File: src/rtl/trace_pkg.sv
// Shared definitions for the commit-trace monitor: state encoding, flag bit
// positions and the packed record width.
package trace_pkg;

    typedef enum logic [1:0] {
        IDLE    = 2'd0,
        RUN     = 2'd1,
        HALTED  = 2'd2,
        TIMEOUT = 2'd3
    } traceState_e;

    localparam int FLAG_REGWRITE = 0;
    localparam int FLAG_MEMREAD  = 1;
    localparam int FLAG_MEMWRITE = 2;
    localparam int FLAG_HLT      = 3;
    localparam int NUM_FLAGS     = 4;

    // Record layout, MSB first: flags, cycle, regSel, regData, memAddr, memData
    function automatic int recWidth(int cntW, int regW, int dataW, int addrW);
        return NUM_FLAGS + cntW + regW + dataW + addrW + dataW;
    endfunction

endpackage

File: src/rtl/trace_fifo.sv
// Synchronous show-ahead FIFO; pointers carry one extra wrap bit so full and
// empty are distinguishable without a separate count.
module trace_fifo #(
    parameter int WIDTH = 8,
    parameter int DEPTH = 16
) (
    input  logic             clk,
    input  logic             rst_n,
    input  logic             push,
    input  logic             pop,
    input  logic             flush,
    input  logic [WIDTH-1:0] wdata,
    output logic [WIDTH-1:0] rdata,
    output logic             full,
    output logic             empty
);
    localparam int AW = $clog2(DEPTH);

    logic [AW:0]      wrPtr, rdPtr;
    logic [WIDTH-1:0] mem [DEPTH];
    logic             doWrite, doRead;

    assign empty   = (wrPtr == rdPtr);
    assign full    = (wrPtr[AW] != rdPtr[AW]) && (wrPtr[AW-1:0] == rdPtr[AW-1:0]);
    assign doRead  = pop && !empty;
    // A pop in the same cycle frees the slot the push lands in
    assign doWrite = push && (!full || doRead);
    assign rdata   = mem[rdPtr[AW-1:0]];

    always_ff @(posedge clk or negedge rst_n) begin
        if (!rst_n) begin
            wrPtr <= '0;
            rdPtr <= '0;
        end else if (flush) begin
            wrPtr <= '0;
            rdPtr <= '0;
        end else begin
            if (doWrite) wrPtr <= wrPtr + (AW+1)'(1);
            if (doRead)  rdPtr <= rdPtr + (AW+1)'(1);
        end
    end

    always_ff @(posedge clk) begin
        if (doWrite && !flush) mem[wrPtr[AW-1:0]] <= wdata;
    end

endmodule

File: src/rtl/commit_trace_unit.sv
// Commit-trace monitor: stamps MEM/WB events with a RUN cycle number, keeps
// instruction/cycle/drop counters and buffers records for a valid/ready consumer.
//
// state   | meaning
// IDLE    | waiting for start; events ignored
// RUN     | counting cycles, recording events
// HALTED  | hlt seen; counters frozen, draining
// TIMEOUT | watchdog limit reached; counters frozen, draining
module commit_trace_unit
    import trace_pkg::*;
#(
    parameter int DATA_W     = 16,
    parameter int ADDR_W     = 16,
    parameter int REG_W      = 4,
    parameter int DEPTH      = 16,
    parameter int CNT_W      = 32,
    parameter int MAX_CYCLES = 100000
) (
    input  logic              clk,
    input  logic              rst_n,
    input  logic              start,
    input  logic              clear,
    input  logic              wb_regwrite,
    input  logic [REG_W-1:0]  wb_reg_sel,
    input  logic [DATA_W-1:0] wb_reg_data,
    input  logic              mem_read,
    input  logic              mem_write,
    input  logic [ADDR_W-1:0] mem_addr,
    input  logic [DATA_W-1:0] mem_wdata,
    input  logic [DATA_W-1:0] mem_rdata,
    input  logic              hlt,
    output logic              rec_valid,
    input  logic              rec_ready,
    output logic [3:0]        rec_flags,
    output logic [CNT_W-1:0]  rec_cycle,
    output logic [REG_W-1:0]  rec_reg_sel,
    output logic [DATA_W-1:0] rec_reg_data,
    output logic [ADDR_W-1:0] rec_mem_addr,
    output logic [DATA_W-1:0] rec_mem_data,
    output logic [CNT_W-1:0]  cycle_count,
    output logic [CNT_W-1:0]  inst_count,
    output logic [CNT_W-1:0]  dropped_count,
    output logic              overflow,
    output logic [1:0]        state,
    output logic              done,
    output logic              timeout
);
    localparam int RW = recWidth(CNT_W, REG_W, DATA_W, ADDR_W);

    traceState_e      stateQ, stateD;
    logic [CNT_W-1:0] cycleQ, instQ, dropQ, cycleNext;
    logic             overflowQ;
    logic             inRun, anyEvent, pushReq, doPop, dropNow;
    logic             fifoFull, fifoEmpty;
    logic [3:0]       flags;
    logic [RW-1:0]    pushRec, headRec, outRec;
    logic [REG_W-1:0]  pkRegSel;
    logic [DATA_W-1:0] pkRegData, pkMemData;
    logic [ADDR_W-1:0] pkMemAddr;

    assign inRun     = (stateQ == RUN);
    assign anyEvent  = wb_regwrite | mem_read | mem_write | hlt;
    assign pushReq   = inRun && anyEvent && !clear;
    assign doPop     = !fifoEmpty && rec_ready;
    assign dropNow   = pushReq && fifoFull && !doPop;
    assign cycleNext = (cycleQ == '1) ? cycleQ : cycleQ + CNT_W'(1);

    always_comb begin
        stateD = stateQ;
        if (clear) begin
            stateD = IDLE;
        end else begin
            case (stateQ)
                IDLE: if (start) stateD = RUN;
                RUN: begin
                    if (hlt)                                stateD = HALTED;
                    else if (cycleNext >= CNT_W'(MAX_CYCLES)) stateD = TIMEOUT;
                end
                default: stateD = stateQ;
            endcase
        end
    end

    always_ff @(posedge clk or negedge rst_n) begin
        if (!rst_n) stateQ <= IDLE;
        else        stateQ <= stateD;
    end

    always_ff @(posedge clk or negedge rst_n) begin
        if (!rst_n) begin
            cycleQ    <= '0;
            instQ     <= '0;
            dropQ     <= '0;
            overflowQ <= 1'b0;
        end else if (clear) begin
            cycleQ    <= '0;
            instQ     <= '0;
            dropQ     <= '0;
            overflowQ <= 1'b0;
        end else if (inRun) begin
            cycleQ <= cycleNext;
            if ((hlt || wb_regwrite || mem_write) && instQ != '1)
                instQ <= instQ + CNT_W'(1);
            if (dropNow) begin
                overflowQ <= 1'b1;
                if (dropQ != '1) dropQ <= dropQ + CNT_W'(1);
            end
        end
    end

    // Fields belonging to inactive flags are packed as zero
    always_comb begin
        flags                = '0;
        flags[FLAG_REGWRITE] = wb_regwrite;
        flags[FLAG_MEMREAD]  = mem_read;
        flags[FLAG_MEMWRITE] = mem_write;
        flags[FLAG_HLT]      = hlt;
        pkRegSel  = wb_regwrite ? wb_reg_sel  : '0;
        pkRegData = wb_regwrite ? wb_reg_data : '0;
        pkMemAddr = (mem_read || mem_write) ? mem_addr : '0;
        pkMemData = '0;
        if (mem_write)     pkMemData = mem_wdata;
        else if (mem_read) pkMemData = mem_rdata;
    end

    assign pushRec = {flags, cycleNext, pkRegSel, pkRegData, pkMemAddr, pkMemData};

    trace_fifo #(.WIDTH(RW), .DEPTH(DEPTH)) uFifo (
        .clk   (clk),
        .rst_n (rst_n),
        .push  (pushReq),
        .pop   (doPop),
        .flush (clear),
        .wdata (pushRec),
        .rdata (headRec),
        .full  (fifoFull),
        .empty (fifoEmpty)
    );

    assign outRec    = fifoEmpty ? '0 : headRec;
    assign {rec_flags, rec_cycle, rec_reg_sel, rec_reg_data, rec_mem_addr, rec_mem_data} = outRec;
    assign rec_valid     = !fifoEmpty;
    assign cycle_count   = cycleQ;
    assign inst_count    = instQ;
    assign dropped_count = dropQ;
    assign overflow      = overflowQ;
    assign state         = stateQ;
    assign timeout       = (stateQ == TIMEOUT);
    assign done          = ((stateQ == HALTED) || (stateQ == TIMEOUT)) && fifoEmpty;

endmodule

File: config.mk
export PLATFORM = asap7
export DESIGN_NAME = commit_trace_unit
export DESIGN_NICKNAME = d
export VERILOG_FILES = /design/src/rtl/trace_pkg.sv /design/src/rtl/trace_fifo.sv /design/src/rtl/commit_trace_unit.sv
export SDC_FILE = /design/constraint.sdc
export NUM_CORES = 1
export LEC_CHECK = 0
export BUFFER_PORTS_ARGS = -buffer_cell BUFx2_ASAP7_75t_R
export CAP_MARGIN = 20
export CORE_MARGIN = 1.5
export CORE_UTILIZATION = 35
export CORNER = BC
export DETAILED_ROUTE_END_ITERATION = 16
export PLACE_DENSITY = 0.52
export SYNTH_ARGS = -nofsm -noshare
export SYNTH_HDL_FRONTEND = slang
export SYNTH_SLANG_ARGS = --single-unit
File: constraint.sdc
# times in ps, capacitances in fF
create_clock -name clk -period 430 [get_ports clk]
set_clock_uncertainty 10 [all_clocks]
set_input_delay 86 -clock clk [delete_from_list [all_inputs] [get_ports clk]]
set_output_delay 86 -clock clk [all_outputs]
set_load 1 [all_outputs]
---- Word level (Yosys, flattened, before mapping) ----
Memories as Yosys holds them, arrays and structs flattened.
Cells that the tools add are included.
word-level totals
  output and inout port bits .............. 190
  logic and storage cells ................. 90
  register bits ........................... 109
  input bits .............................. 77
  memories kept ........................... 1
  bits in writable memories ............... 1,408
memories
  memory     depth  width  read ports  clocked after memory_dff  wr ports  RTL line          RTL
  uFifo.mem  16     88     1           0                         1         trace_fifo.sv:20  logic [WIDTH-1:0] mem [DEPTH];
cells by class
  $add $sub $neg .......................... 5
  equality and inequality tests ........... 11
  bitwise gates (word level) .............. 3
  reduce and logical (&&, ||, !) cells .... 32
  order comparisons ....................... 1
  muxes and demuxes ....................... 30
operator list
  cell                                                                     number
  32-bit 2-to-1 mux                                                        10
  32-bit by 1-bit adder with 32-bit output, second input constant          3
  88-bit 2-to-1 mux                                                        1
  16-bit 2-to-1 mux                                                        4
  32-bit != test, second input constant                                    2
  32-bit equality test, second input constant                              1
  32-bit by 17-bit >= comparator with 1-bit output, second input constant  1
  5-bit 2-to-1 mux                                                         4
  2-bit nonzero test                                                       6
  1-bit logical AND                                                        11
  5-bit by 1-bit adder with 5-bit output, second input constant            2
  2-bit 2-to-1 mux                                                         4
  3-bit AND reduction                                                      2
  5-bit equality test                                                      1
  1-bit logical OR                                                         5
  1-bit 2-to-1 mux                                                         5
  2-bit equality test, second input constant                               2
  4-bit equality test                                                      1
  1-bit zero test                                                          4
  4-bit 2-to-1 mux                                                         1
  4-bit by 3-bit != test with 1-bit output, second input constant          1
  2-bit one-hot mux with 2 select lines                                    1
  2-bit AND reduction                                                      2
  3-bit != test, second input constant                                     1
  5 further kinds                                                          7

---- Longest topological paths before layout ----
Gate-level depths: netlist of the first run.
  word-level depth ........................ 10
  mapped depth ............................ 13
  mapped depth without buffers ............ 8

---- Modules after synthesis ----
From an unflattened synthesis of the first run, not the netlist that was laid out.
unflattened totals
  cells, all modules ...................... 8,067
  area, all modules ....................... 1,040.954 um2
modules (own cells, without submodules)
  module             cells an instance  times used  area an instance (um2)
  trace_fifo         7,270              1           941.489
  commit_trace_unit  797                1           99.465

---- Worst setup path after synthesis of the first run ----
OpenSTA, ideal clock, no wires.
  path type ............................... input-to-reg
  start ................................... in hlt
  end ..................................... mem uFifo.mem[2][71] in the netlist's numbering
  stages .................................. 10
  slack ................................... 99.1 ps
  setup time .............................. 15.1 ps
  path buffers ............................ 3
  arrival time ............................ 305.8 ps
  data required time ...................... 404.9 ps
  path through ............................ BUFx2 OR4x1 AND4x1 AND2x2 AND3x1 BUFx3 NAND2x1 BUFx2 NAND2x1 OA21x2
between the ends
  longest elaborated chain between the ends .. 7
ends and longest elaborated chain
  what                                    RTL line                 RTL
  start, declared                         commit_trace_unit.sv:31  input logic hlt,
  1-bit OR                                commit_trace_unit.sv:62  assign anyEvent = wb_regwrite | mem_read | mem_write | hlt;
  1-bit logical AND (2 in series)         commit_trace_unit.sv:63  assign pushReq = inRun && anyEvent && !clear;
  1-bit logical AND                       trace_fifo.sv:27         assign doWrite = push && (!full || doRead);
  1-bit logical AND                       trace_fifo.sv:44         if (doWrite && !flush) mem[wrPtr[AW-1:0]] <= wdata;
  1-bit 2-to-1 mux                        trace_fifo.sv:44
  1-bit 2-to-1 mux (implied by the code)  trace_fifo.sv:44
  end, declared                           trace_fifo.sv:20
Every way passes these cells.

---- Worst setup path in the final report of the first run ----
  start ................................... reg uFifo.rdPtr[2]
  end ..................................... out rec_mem_addr[9]
between the ends
  longest elaborated chain between the ends .. 2
  elaborated cells between the ends (all ways) .. 3
  classes of those cells .................. eq/ne (1); mux (1); memory (1)
ends and longest elaborated chain
  what                                                                   RTL line                  RTL
  start, declared                                                        trace_fifo.sv:19          logic [AW:0] wrPtr, rdPtr;
  start signal, assigned                                                 trace_fifo.sv:39          if (doRead) rdPtr <= rdPtr + (AW+1)'(1);
  memory read 16 x 88 bit / 5-bit equality test (equally long branches)  -
  88-bit 2-to-1 mux (*)                                                  commit_trace_unit.sv:140  assign outRec = fifoEmpty ? '0 : headRec;
  end, declared                                                          commit_trace_unit.sv:38   output logic [ADDR_W-1:0] rec_mem_addr,
Mark *: on every way between the ends. The rest lies on a longest branch, timed or not.

==> summary.md, run 1 <==
| Metric | Value |
|---|---|
| Status | finished with violations |
| Failing checks | negative setup slack |
| Largest delay share family, worst path | compound AO/OA/AOI/OAI gates |
| Async set or reset register ratio after synthesis | 0.0719 |
| Unrepaired setup endpoints after global routing | yes |
| R2R Setup Slk | 4 ps |
| Vias in the first global route | about 66000 |
| Fraction of final layout cells sized beyond drive strength 1 | 0.320 |
| Critical path data required time | 334 ps |
| Path class of the lowest-slack min-delay path | reg -> reg |
| Clock tree root buffer cell | BUFx16f_ASAP7_75t_R |
| Most frequent CP cell | BUFx3_ASAP7_75t_R |
| Worst-case setup margin in the final layout | -26.4 ps |
| Source of the worst register-to-register timing path | uFifo.rdPtr[0] |
| Setup Viol. Count Final | 88 |
| Portion of total power attributed to the clock network | 0.409 |
| Switching share of total power | 0.237 |
| Vias per Instance | 8.35 |
| Total non-filler cell area in the finished layout | 1160 um2 |
| Iteration count of the initial detailed-routing pass | 5 |
| Hold Path End | uFifo.mem[10][74] |
| Most common flop cell mapped by yosys | DFFHQNx1_ASAP7_75t_R |
| #FFs+latches synth | 1517 |
| Global route overflow | 0 |
| Critical Path AT | 360 ps |
| Cell count after synthesis | between 8000 and 9000 |
| Horiz. Die Dim | 58.0 um |
| Netlist cell types | 39 |
| Endpoint of the worst register-to-register path | uFifo.mem[6][26] |
| GRT Util Overall | 0.101 |
| Num ports | ~270 |
| Max-slew violation total from the final report | 0 |
| Combinational share of power | 0.153 |
| FP Rows | approximately 200 |
| Maximum clock frequency | roughly 2200 MHz |
| Cell area after synthesis | 1060 um2 |
| Count of inserted antenna diode cells | 0 |
| Max FO, Critical Path | between 70 and 80 |
| Sw Pwr | 3070 uW |
| Half-perimeter wire length of the detailed placement result | about 17000 um |
| Total negative setup slack | -1430 ps |
| Endpoint type of the worst setup path | output port |
| Average cell area after synthesis | between 0.1 and 0.15 um2 |
| Number of buffers added on ports | approximately 270 |
| Slew at the pin closest to its max-slew limit | roughly 280 ps |
| Total clock sinks | roughly 1500 |
| CP startpoint kind | flip-flop |
| Highest metal layer used by the detailed router | M5 |
| Count of maximum capacitance violations | 0 |
| Hold path cells | 1 |
| DRC violation count after routing | 0 |
| Internal | 9880 uW |
| Die H | 58.0 um |
| Highest cell delay on the worst timing path | 66 ps |
| Buffer and inverter count on the worst path | 4 |
| Sum of routed wire segments on M2 | ~13000 um |
| Via Count | 77616 |
| Hold Startpoint | uFifo.mem[10][74] |
| Tmin final | approximately 460 ps |
| TritonCTS buffer count | 84 |
| Routability Congestion | 0.553 |
| FF-to-FF path depth | 14 |
| Number of buffers between clock root and the deepest sink | 3 |
| Setup CP Type | reg -> out |
| Antenna-violating nets left | 0 |
| Post-placement cell area | 1070 um2 |
| Total Wirelength | roughly 30000 um |
| Initial Utilization | 0.351 |
| DR iter-0 viols | 1430 |
| First-pass GRT wire length | between 40000 and 50000 um |
| Detailed-routed wire length on M4 | 2460 um |
| Avg WL per Cell | 3.27 um |
| Post-route fraction of the period consumed by the critical path | 1.06 |
| H-Tree Level Count | 3 |
| # nets final | 8689 |
| Pwr per Cell Area | 11200 nW/um2 |
| Number of warning messages in the yosys log | 1 |
| Synth-to-Final Area Change | 9.49% |
| Clock transition time at the flip-flop clock pins of the worst setup and hold paths | 18 ps |
| Clock latency of the later-clocked register in the worst-skew pair | around 90 ps |
| TritonCTS clock tree | done |
| Cells along the critical path | BUFx3 -> BUFx10 -> OA211x2 -> OR3x1 -> INVx1 -> OA21x2 -> BUFx3 |
| Die Footprint | 3360 um2 |
| Master of the slowest instance on the critical path | OA211x2_ASAP7_75t_R |
| Pin count of the biggest net entering global routing | 102 |
| Core footprint | around 3000 um2 |
| M3 WL | 14400 um |
| Part of the power in registers | 0.438 |
| Hold Vio Cnt, Final | 0 |
| Leakage dissipation | 0.892 uW |
| Register area share after synthesis | 0.427 |
| Rel. slew slack | 0.133 |
| Worst ir drop on vdd | 5.35 mV |
| Number of fill cells in the layout | 14336 |
[through the flow]
stage / instances / worst slack (ps) / utilization / power, uW / hold WS (ps)
finish: 9292 / -26.4 / 0.385 / 12900 / 25.3
global route: 9292 / -48.2 / 0.385 / 13200 / 17.1
CTS: 9196 / -37.1 / 0.378 / 12900 / 1.39
detailed placement: 8967 / 34.0 / 0.357 / 7590 / 25.1
global placement: 8967 / 33.3 / 0.357 / 7590 / 25.0
floorplan: 8596 / 99.1 / - / 7320 / 24.0
[per-layer routing]
| metal | GRT usage | up-vias |
|---|---|---|
| M7 | 0 | - |
| M6 | 0 | 0 |
| M5 | 0.00965 | 0 |
| M4 | 0.0174 | 269 |
| M3 | 0.202 | 4098 |
| M2 | 0.260 | 44917 |
| M1 | - | 28332 |
[cell usage in the layout, fill, tap and decap left out, types with 240 or more instances in the layout]
cell type             synthesis  final
DFFHQNx1_ASAP7_75t_R       1408   1408
NOR2x1_ASAP7_75t_R          537    536
BUFx2_ASAP7_75t_R           725    240
INVx1_ASAP7_75t_R           728    724
OA21x2_ASAP7_75t_R          908    908
BUFx3_ASAP7_75t_R            48    246
OR3x1_ASAP7_75t_R           316    316
OA211x2_ASAP7_75t_R         536    536
NAND2x1_ASAP7_75t_R         978    943
AND3x1_ASAP7_75t_R          413    411
AND2x2_ASAP7_75t_R          339    298
AO21x1_ASAP7_75t_R         1173   1173
[layout make-up]
class | instances | area, um2 | share of cell area
multi-input combinational | 5465 | 522 | 0.450
sequential | 1517 | 452 | 0.390
timing repair buffer | 706 | 81.0 | 0.0699
clock buffer | 136 | 46.7 | 0.0403
inverter | 729 | 32.2 | 0.0278
tap | 611 | 17.8 | 0.0154
tie | 109 | 4.77 | 0.00411
clock inverter | 19 | 2.65 | 0.00229
[how the worst max path moves through the flow]
stage	start	to	cells past startpoint
2_1_floorplan	hlt	uFifo.mem[2][71]	10
3_3_place_gp	mem_write	uFifo.mem[2][54]	10
3_5_place_dp	mem_write	uFifo.mem[2][60]	10
4_1_cts	uFifo.rdPtr[0]	rec_reg_data[10]	10
5_1_grt	uFifo.rdPtr[2]	rec_mem_data[3]	7
6_report	uFifo.rdPtr[2]	rec_mem_addr[9]	7
[flip-flops by register name, indices dropped and copies added, names as in the netlist]
register and count:
inst_count 32, state 2, dropped_count 32, overflow 1
uFifo.mem 1408, cycle_count 32, uFifo.rdPtr 5, uFifo.wrPtr 5
[logic make-up after synthesis]
group | share of synthesized area
other | 0.0000413
buffers and inverters | 0.0845
flip-flops | 0.427
AO/OA/AOI/OAI | 0.259
XOR/XNOR | 0.00592
AND/OR/NAND/NOR | 0.223
[power by group through the flow]
stage / Clock (uW) / Sequential (uW) / Combinational, uW
3_3_place_gp: 0 / 5850 / 1730
3_5_place_dp: 0 / 5850 / 1740
6_report: 5300 / 5670 / 1980
4_1_cts: 5340 / 5680 / 1870
5_1_grt: 5490 / 5670 / 2070
2_1_floorplan: 0 / 5840 / 1480
[worst register-to-register path, stage delays in order, from the launching register on]
cell and delay, ps:
DFFASRHQNx1_ASAP7_75t_R 51, BUFx3_ASAP7_75t_R 24, BUFx3_ASAP7_75t_R 16, BUFx3_ASAP7_75t_R 13, XNOR2x2_ASAP7_75t_R 20, AND4x2_ASAP7_75t_R 28, BUFx3_ASAP7_75t_R 15, BUFx3_ASAP7_75t_R 13
NAND2x1_ASAP7_75t_R 7, AND2x2_ASAP7_75t_R 23, AND3x1_ASAP7_75t_R 45, AND2x4_ASAP7_75t_R 43, BUFx3_ASAP7_75t_R 78, NOR2x1_ASAP7_75t_R 14, AO21x1_ASAP7_75t_R 12
[synth_stat cells (2+ instances only)]
library cell | number | area (um2)
DFFHQNx1_ASAP7_75t_R | 1408 | 411
AO21x1_ASAP7_75t_R | 1173 | 103
NAND2x1_ASAP7_75t_R | 978 | 85.6
OA21x2_ASAP7_75t_R | 908 | 92.7
INVx1_ASAP7_75t_R | 728 | 31.8
BUFx2_ASAP7_75t_R | 725 | 52.9
NOR2x1_ASAP7_75t_R | 537 | 47.0
OA211x2_ASAP7_75t_R | 536 | 62.5
AND3x1_ASAP7_75t_R | 413 | 36.1
AND2x2_ASAP7_75t_R | 339 | 29.7
OR3x1_ASAP7_75t_R | 316 | 27.6
DFFASRHQNx1_ASAP7_75t_R | 109 | 41.3
AOI21x1_ASAP7_75t_R | 69 | 8.05
BUFx3_ASAP7_75t_R | 48 | 4.20
OR2x2_ASAP7_75t_R | 40 | 3.50
XNOR2x2_ASAP7_75t_R | 37 | 5.93
OR4x1_ASAP7_75t_R | 25 | 2.55
OAI21x1_ASAP7_75t_R | 22 | 2.57
AO22x1_ASAP7_75t_R | 18 | 2.36
OR5x1_ASAP7_75t_R | 15 | 1.75
OAI22x1_ASAP7_75t_R | 12 | 1.75
NOR3x1_ASAP7_75t_R | 7 | 1.12
AOI211x1_ASAP7_75t_R | 3 | 0.525
BUFx6f_ASAP7_75t_R | 3 | 0.437
AND4x1_ASAP7_75t_R | 2 | 0.204
AND5x2_ASAP7_75t_R | 2 | 0.583
NAND3x1_ASAP7_75t_R | 2 | 0.321
OA31x2_ASAP7_75t_R | 2 | 0.437
[repair_timing]
item	4_1_cts	5_1_grt
cloned	28	37
hold buffers	5	0
hold endpoints to repair	19	0
pin swaps	20	121
setup endpoints to repair	89	88
resized for setup	197	199
setup buffers	41	64
No activity file was read; power rests on OpenSTA's default activity.
==> run 2, diff against run 1 <==
--- a/config.mk
+++ b/config.mk
@@ -7,11 +7,14 @@
 export LEC_CHECK = 0
 export BUFFER_PORTS_ARGS = -buffer_cell BUFx2_ASAP7_75t_R
 export CAP_MARGIN = 20
+export CELL_PAD_IN_SITES_DETAIL_PLACEMENT = 1
+export CELL_PAD_IN_SITES_GLOBAL_PLACEMENT = 2
 export CORE_MARGIN = 1.5
 export CORE_UTILIZATION = 35
 export CORNER = BC
 export DETAILED_ROUTE_END_ITERATION = 16
-export PLACE_DENSITY = 0.52
+export PLACE_DENSITY = 0.74
+export SKIP_LAST_GASP = 1
 export SYNTH_ARGS = -nofsm -noshare
 export SYNTH_HDL_FRONTEND = slang
 export SYNTH_SLANG_ARGS = --single-unit
==> constraint.sdc (replaced) <==
# times in ps, capacitances in fF
create_clock -name clk -period 375 [get_ports clk]
set_clock_uncertainty 10 [all_clocks]
set_input_delay 75 -clock clk [delete_from_list [all_inputs] [get_ports clk]]
set_output_delay 75 -clock clk [all_outputs]
set_load 1 [all_outputs]
==> summary.md, run 2 (synthesis gave the netlist of run 1 again) <==
| Metric | Value |
|---|---|
| Status | finished with violations |
| Most common cell after layout, fill and taps aside | DFFHQNx1_ASAP7_75t_R |
| FP Rows | 203 |
| First-pass GRT wire length | 43500 um |
| Global Route M4 Usage | 0.0166 |
| Critical Path AT | 363 ps |
| Most frequent CP cell | OA21x2_ASAP7_75t_R |
| Synth-to-Final Area Change | 11.0% |
| Crit path launch | uFifo.rdPtr[0] |
| Horiz. Die Dim | 58.0 um |
| Rel. slew slack | 0.392 |
| Global-route layer with the greatest usage | M2 |
| Total Wirelength | 31100 um |
| Clock latency of the later-clocked register in the worst-skew pair | 88 ps |
| Post-route fraction of the period consumed by the critical path | 1.19 |
| Total Power | 14900 uW |
| DRC violation count after routing | 0 |
| Clock transition time at the flip-flop clock pins of the worst setup and hold paths | 14 ps |
| Pin count of the biggest net entering global routing | 179 |
| H-Tree Level Count | 3 |
| M2 usage | 0.263 |
| Initial Utilization | 0.351 |
| GRT Util Overall | 0.104 |
| Num ports | about 270 |
| M3 demand-to-capacity share in global routing | 0.212 |
| Cells along the critical path | BUFx3 -> BUFx6f -> INVx6 -> BUFx12f -> BUFx12f -> AO21x1 -> OA21x2 -> OA21x2 -> OR3x1 -> INVx1 -> OA21x2 -> BUFx2 |
| Post-Route Utilization | 0.390 |
| Routability Congestion | 0.560 |
| Setup CP Type | reg -> out |
| Avg WL per Cell | roughly 3.3 um |
| Count of inserted antenna diode cells | 0 |
| Iteration count of the initial detailed-routing pass | 5 |
| Leakage dissipation | 0.917 uW |
| Path class of the lowest-slack min-delay path | in -> reg |
| Antenna-violating nets left | 0 |
| Highest cell delay on the worst timing path | 43 ps |
| # nets final | 8803 |
| Via Count | 78293 |
| Number of buffers between clock root and the deepest sink | 3 |
| Maximum clock frequency | 2230 MHz |
| Number of cells after detailed placement | about 9100 |
| TritonCTS clock tree | done |
| Global route overflow | 0 |
| Number of fill cells in the layout | 17534 |
| Fraction of final layout cells sized beyond drive strength 1 | 0.330 |
| Slew at the pin closest to its max-slew limit | 194 ps |
| Pwr per Cell Area | around 13000 nW/um2 |
| Die H | 58.0 um |
| Worst-case setup margin in the final layout | -72.8 ps |
| Unrepaired setup endpoints after global routing | yes |
| Most frequent cells in the layout | 1408 x DFFHQNx1_ASAP7_75t_R, 1173 x AO21x1_ASAP7_75t_R, 932 x NAND2x1_ASAP7_75t_R |
| Worst ir drop on vdd | 5.45 mV |
| CP startpoint kind | flip-flop |
| Count of maximum capacitance violations | 0 |
| TritonCTS buffer count | 85 |
| Half-perimeter wire length of the detailed placement result | 18500 um |
| Max FO, Critical Path | 26 |
| Number of buffers added on ports | approximately 270 |
| Setup WS pre-CTS | 20.8 ps |
| Critical path data required time | 290 ps |
| Max-slew violation total from the final report | 0 |
| Total clock sinks | 1517 |
| DR iter-0 viols | between 1000 and 1500 |
| Source of the worst register-to-register timing path | uFifo.rdPtr[0] |
| Endpoint type of the worst setup path | output port |
| Clock tree root buffer cell | BUFx16f_ASAP7_75t_R |
| Minimum hold slack | 25.4 ps |
| Setup Viol. Count Final | 226 |
| Failing checks | negative setup slack |
| Tmin final | 448 ps |
| Master of the slowest instance on the critical path | DFFASRHQNx1_ASAP7_75t_R |
| Hold Vio Cnt, Final | 0 |
| Vias per Instance | ~8.3 |
| Core footprint | between 3000 and 4000 um2 |
| Number of flip-flops in the largest register | 1408 |
| Hold Startpoint | rec_ready |
| Final instance count without filler cells | ~9400 |
| Die Footprint | 3360 um2 |
| Vias in the first global route | 69630 |
[run 2: cell count changes in the layout (fill, tap and decap cells not counted), sizes merged]
cell / before / now
BUF: 842 / 950
INV: 744 / 750
[run 2: where the power goes]
part | internal, uW | switching [uW] | total [uW]
Clock | 3620 | 2380 | 6000
Sequential | 6330 | 175 | 6500
Combinational | 1330 | 1030 | 2360
[run 2: worst paths after layout]
| check | slack (ps) | endpoint | depth (start not counted) |
|---|---|---|---|
| worst max-delay path | -73 | rec_mem_data[6] | 12 |
| worst min-delay path | 25 | uFifo.rdPtr[0] | 4 |
| worst max register to register | -18 | uFifo.wrPtr[4] | 13 |
| worst min register to register | 25 | uFifo.mem[14][74] | 1 |
| max in group asynchronous | 276 | overflow | 5 |
| min in group asynchronous | 35 | inst_count[27] | 5 |
[run 2: stage by stage]
stage / area [um2] / setup TNS (ps)
4_1_cts: 1150 / -6423
5_1_grt: 1180 / -9699
2_1_floorplan: 1060 / 0
3_3_place_gp: 1090 / 0
3_5_place_dp: 1090 / 0
6_report: 1180 / -5907
[run 2: critical path, delay by kind of cell (launching register included)]
family | cells | cell delay (ps)
flops | 1 | 43
buf+inv | 7 | 106
simple gates | 1 | 22
compound gates | 4 | 67
[run 2: timing repair]
| item | 4_1_cts | 5_1_grt |
|---|---|---|
| hold buffers | 10 | 0 |
| resized for setup | 185 | 281 |
| setup endpoints to repair | 89 | 228 |
| pin swaps | 31 | 94 |
| setup buffers | 35 | 81 |
| gates cloned | 37 | 42 |
| hold endpoints to repair | 38 | 0 |
[run 2: final cells by class]
| cell class | count | area [um2] | share of cell area |
|---|---|---|---|
| Sequential cell | 1517 | 452 | 0.385 |
| Tap cell | 611 | 17.8 | 0.0152 |
| Clock inverter | 25 | 3.27 | 0.00278 |
| Inverter | 729 | 32.1 | 0.0273 |
| Clock buffer | 131 | 45.1 | 0.0384 |
| Timing Repair Buffer | 819 | 96.8 | 0.0823 |
| Tie cell | 109 | 4.77 | 0.00406 |
| Multi-Input combinational cell | 5465 | 523 | 0.445 |
[run 2: metal layers]
metal / up-vias / routed length [um]
M7: - / 0
M6: 0 / 0
M5: 2 / 460
M4: 314 / 2280
M3: 3716 / 14900
M2: 45701 / 13400
M1: 28560 / -
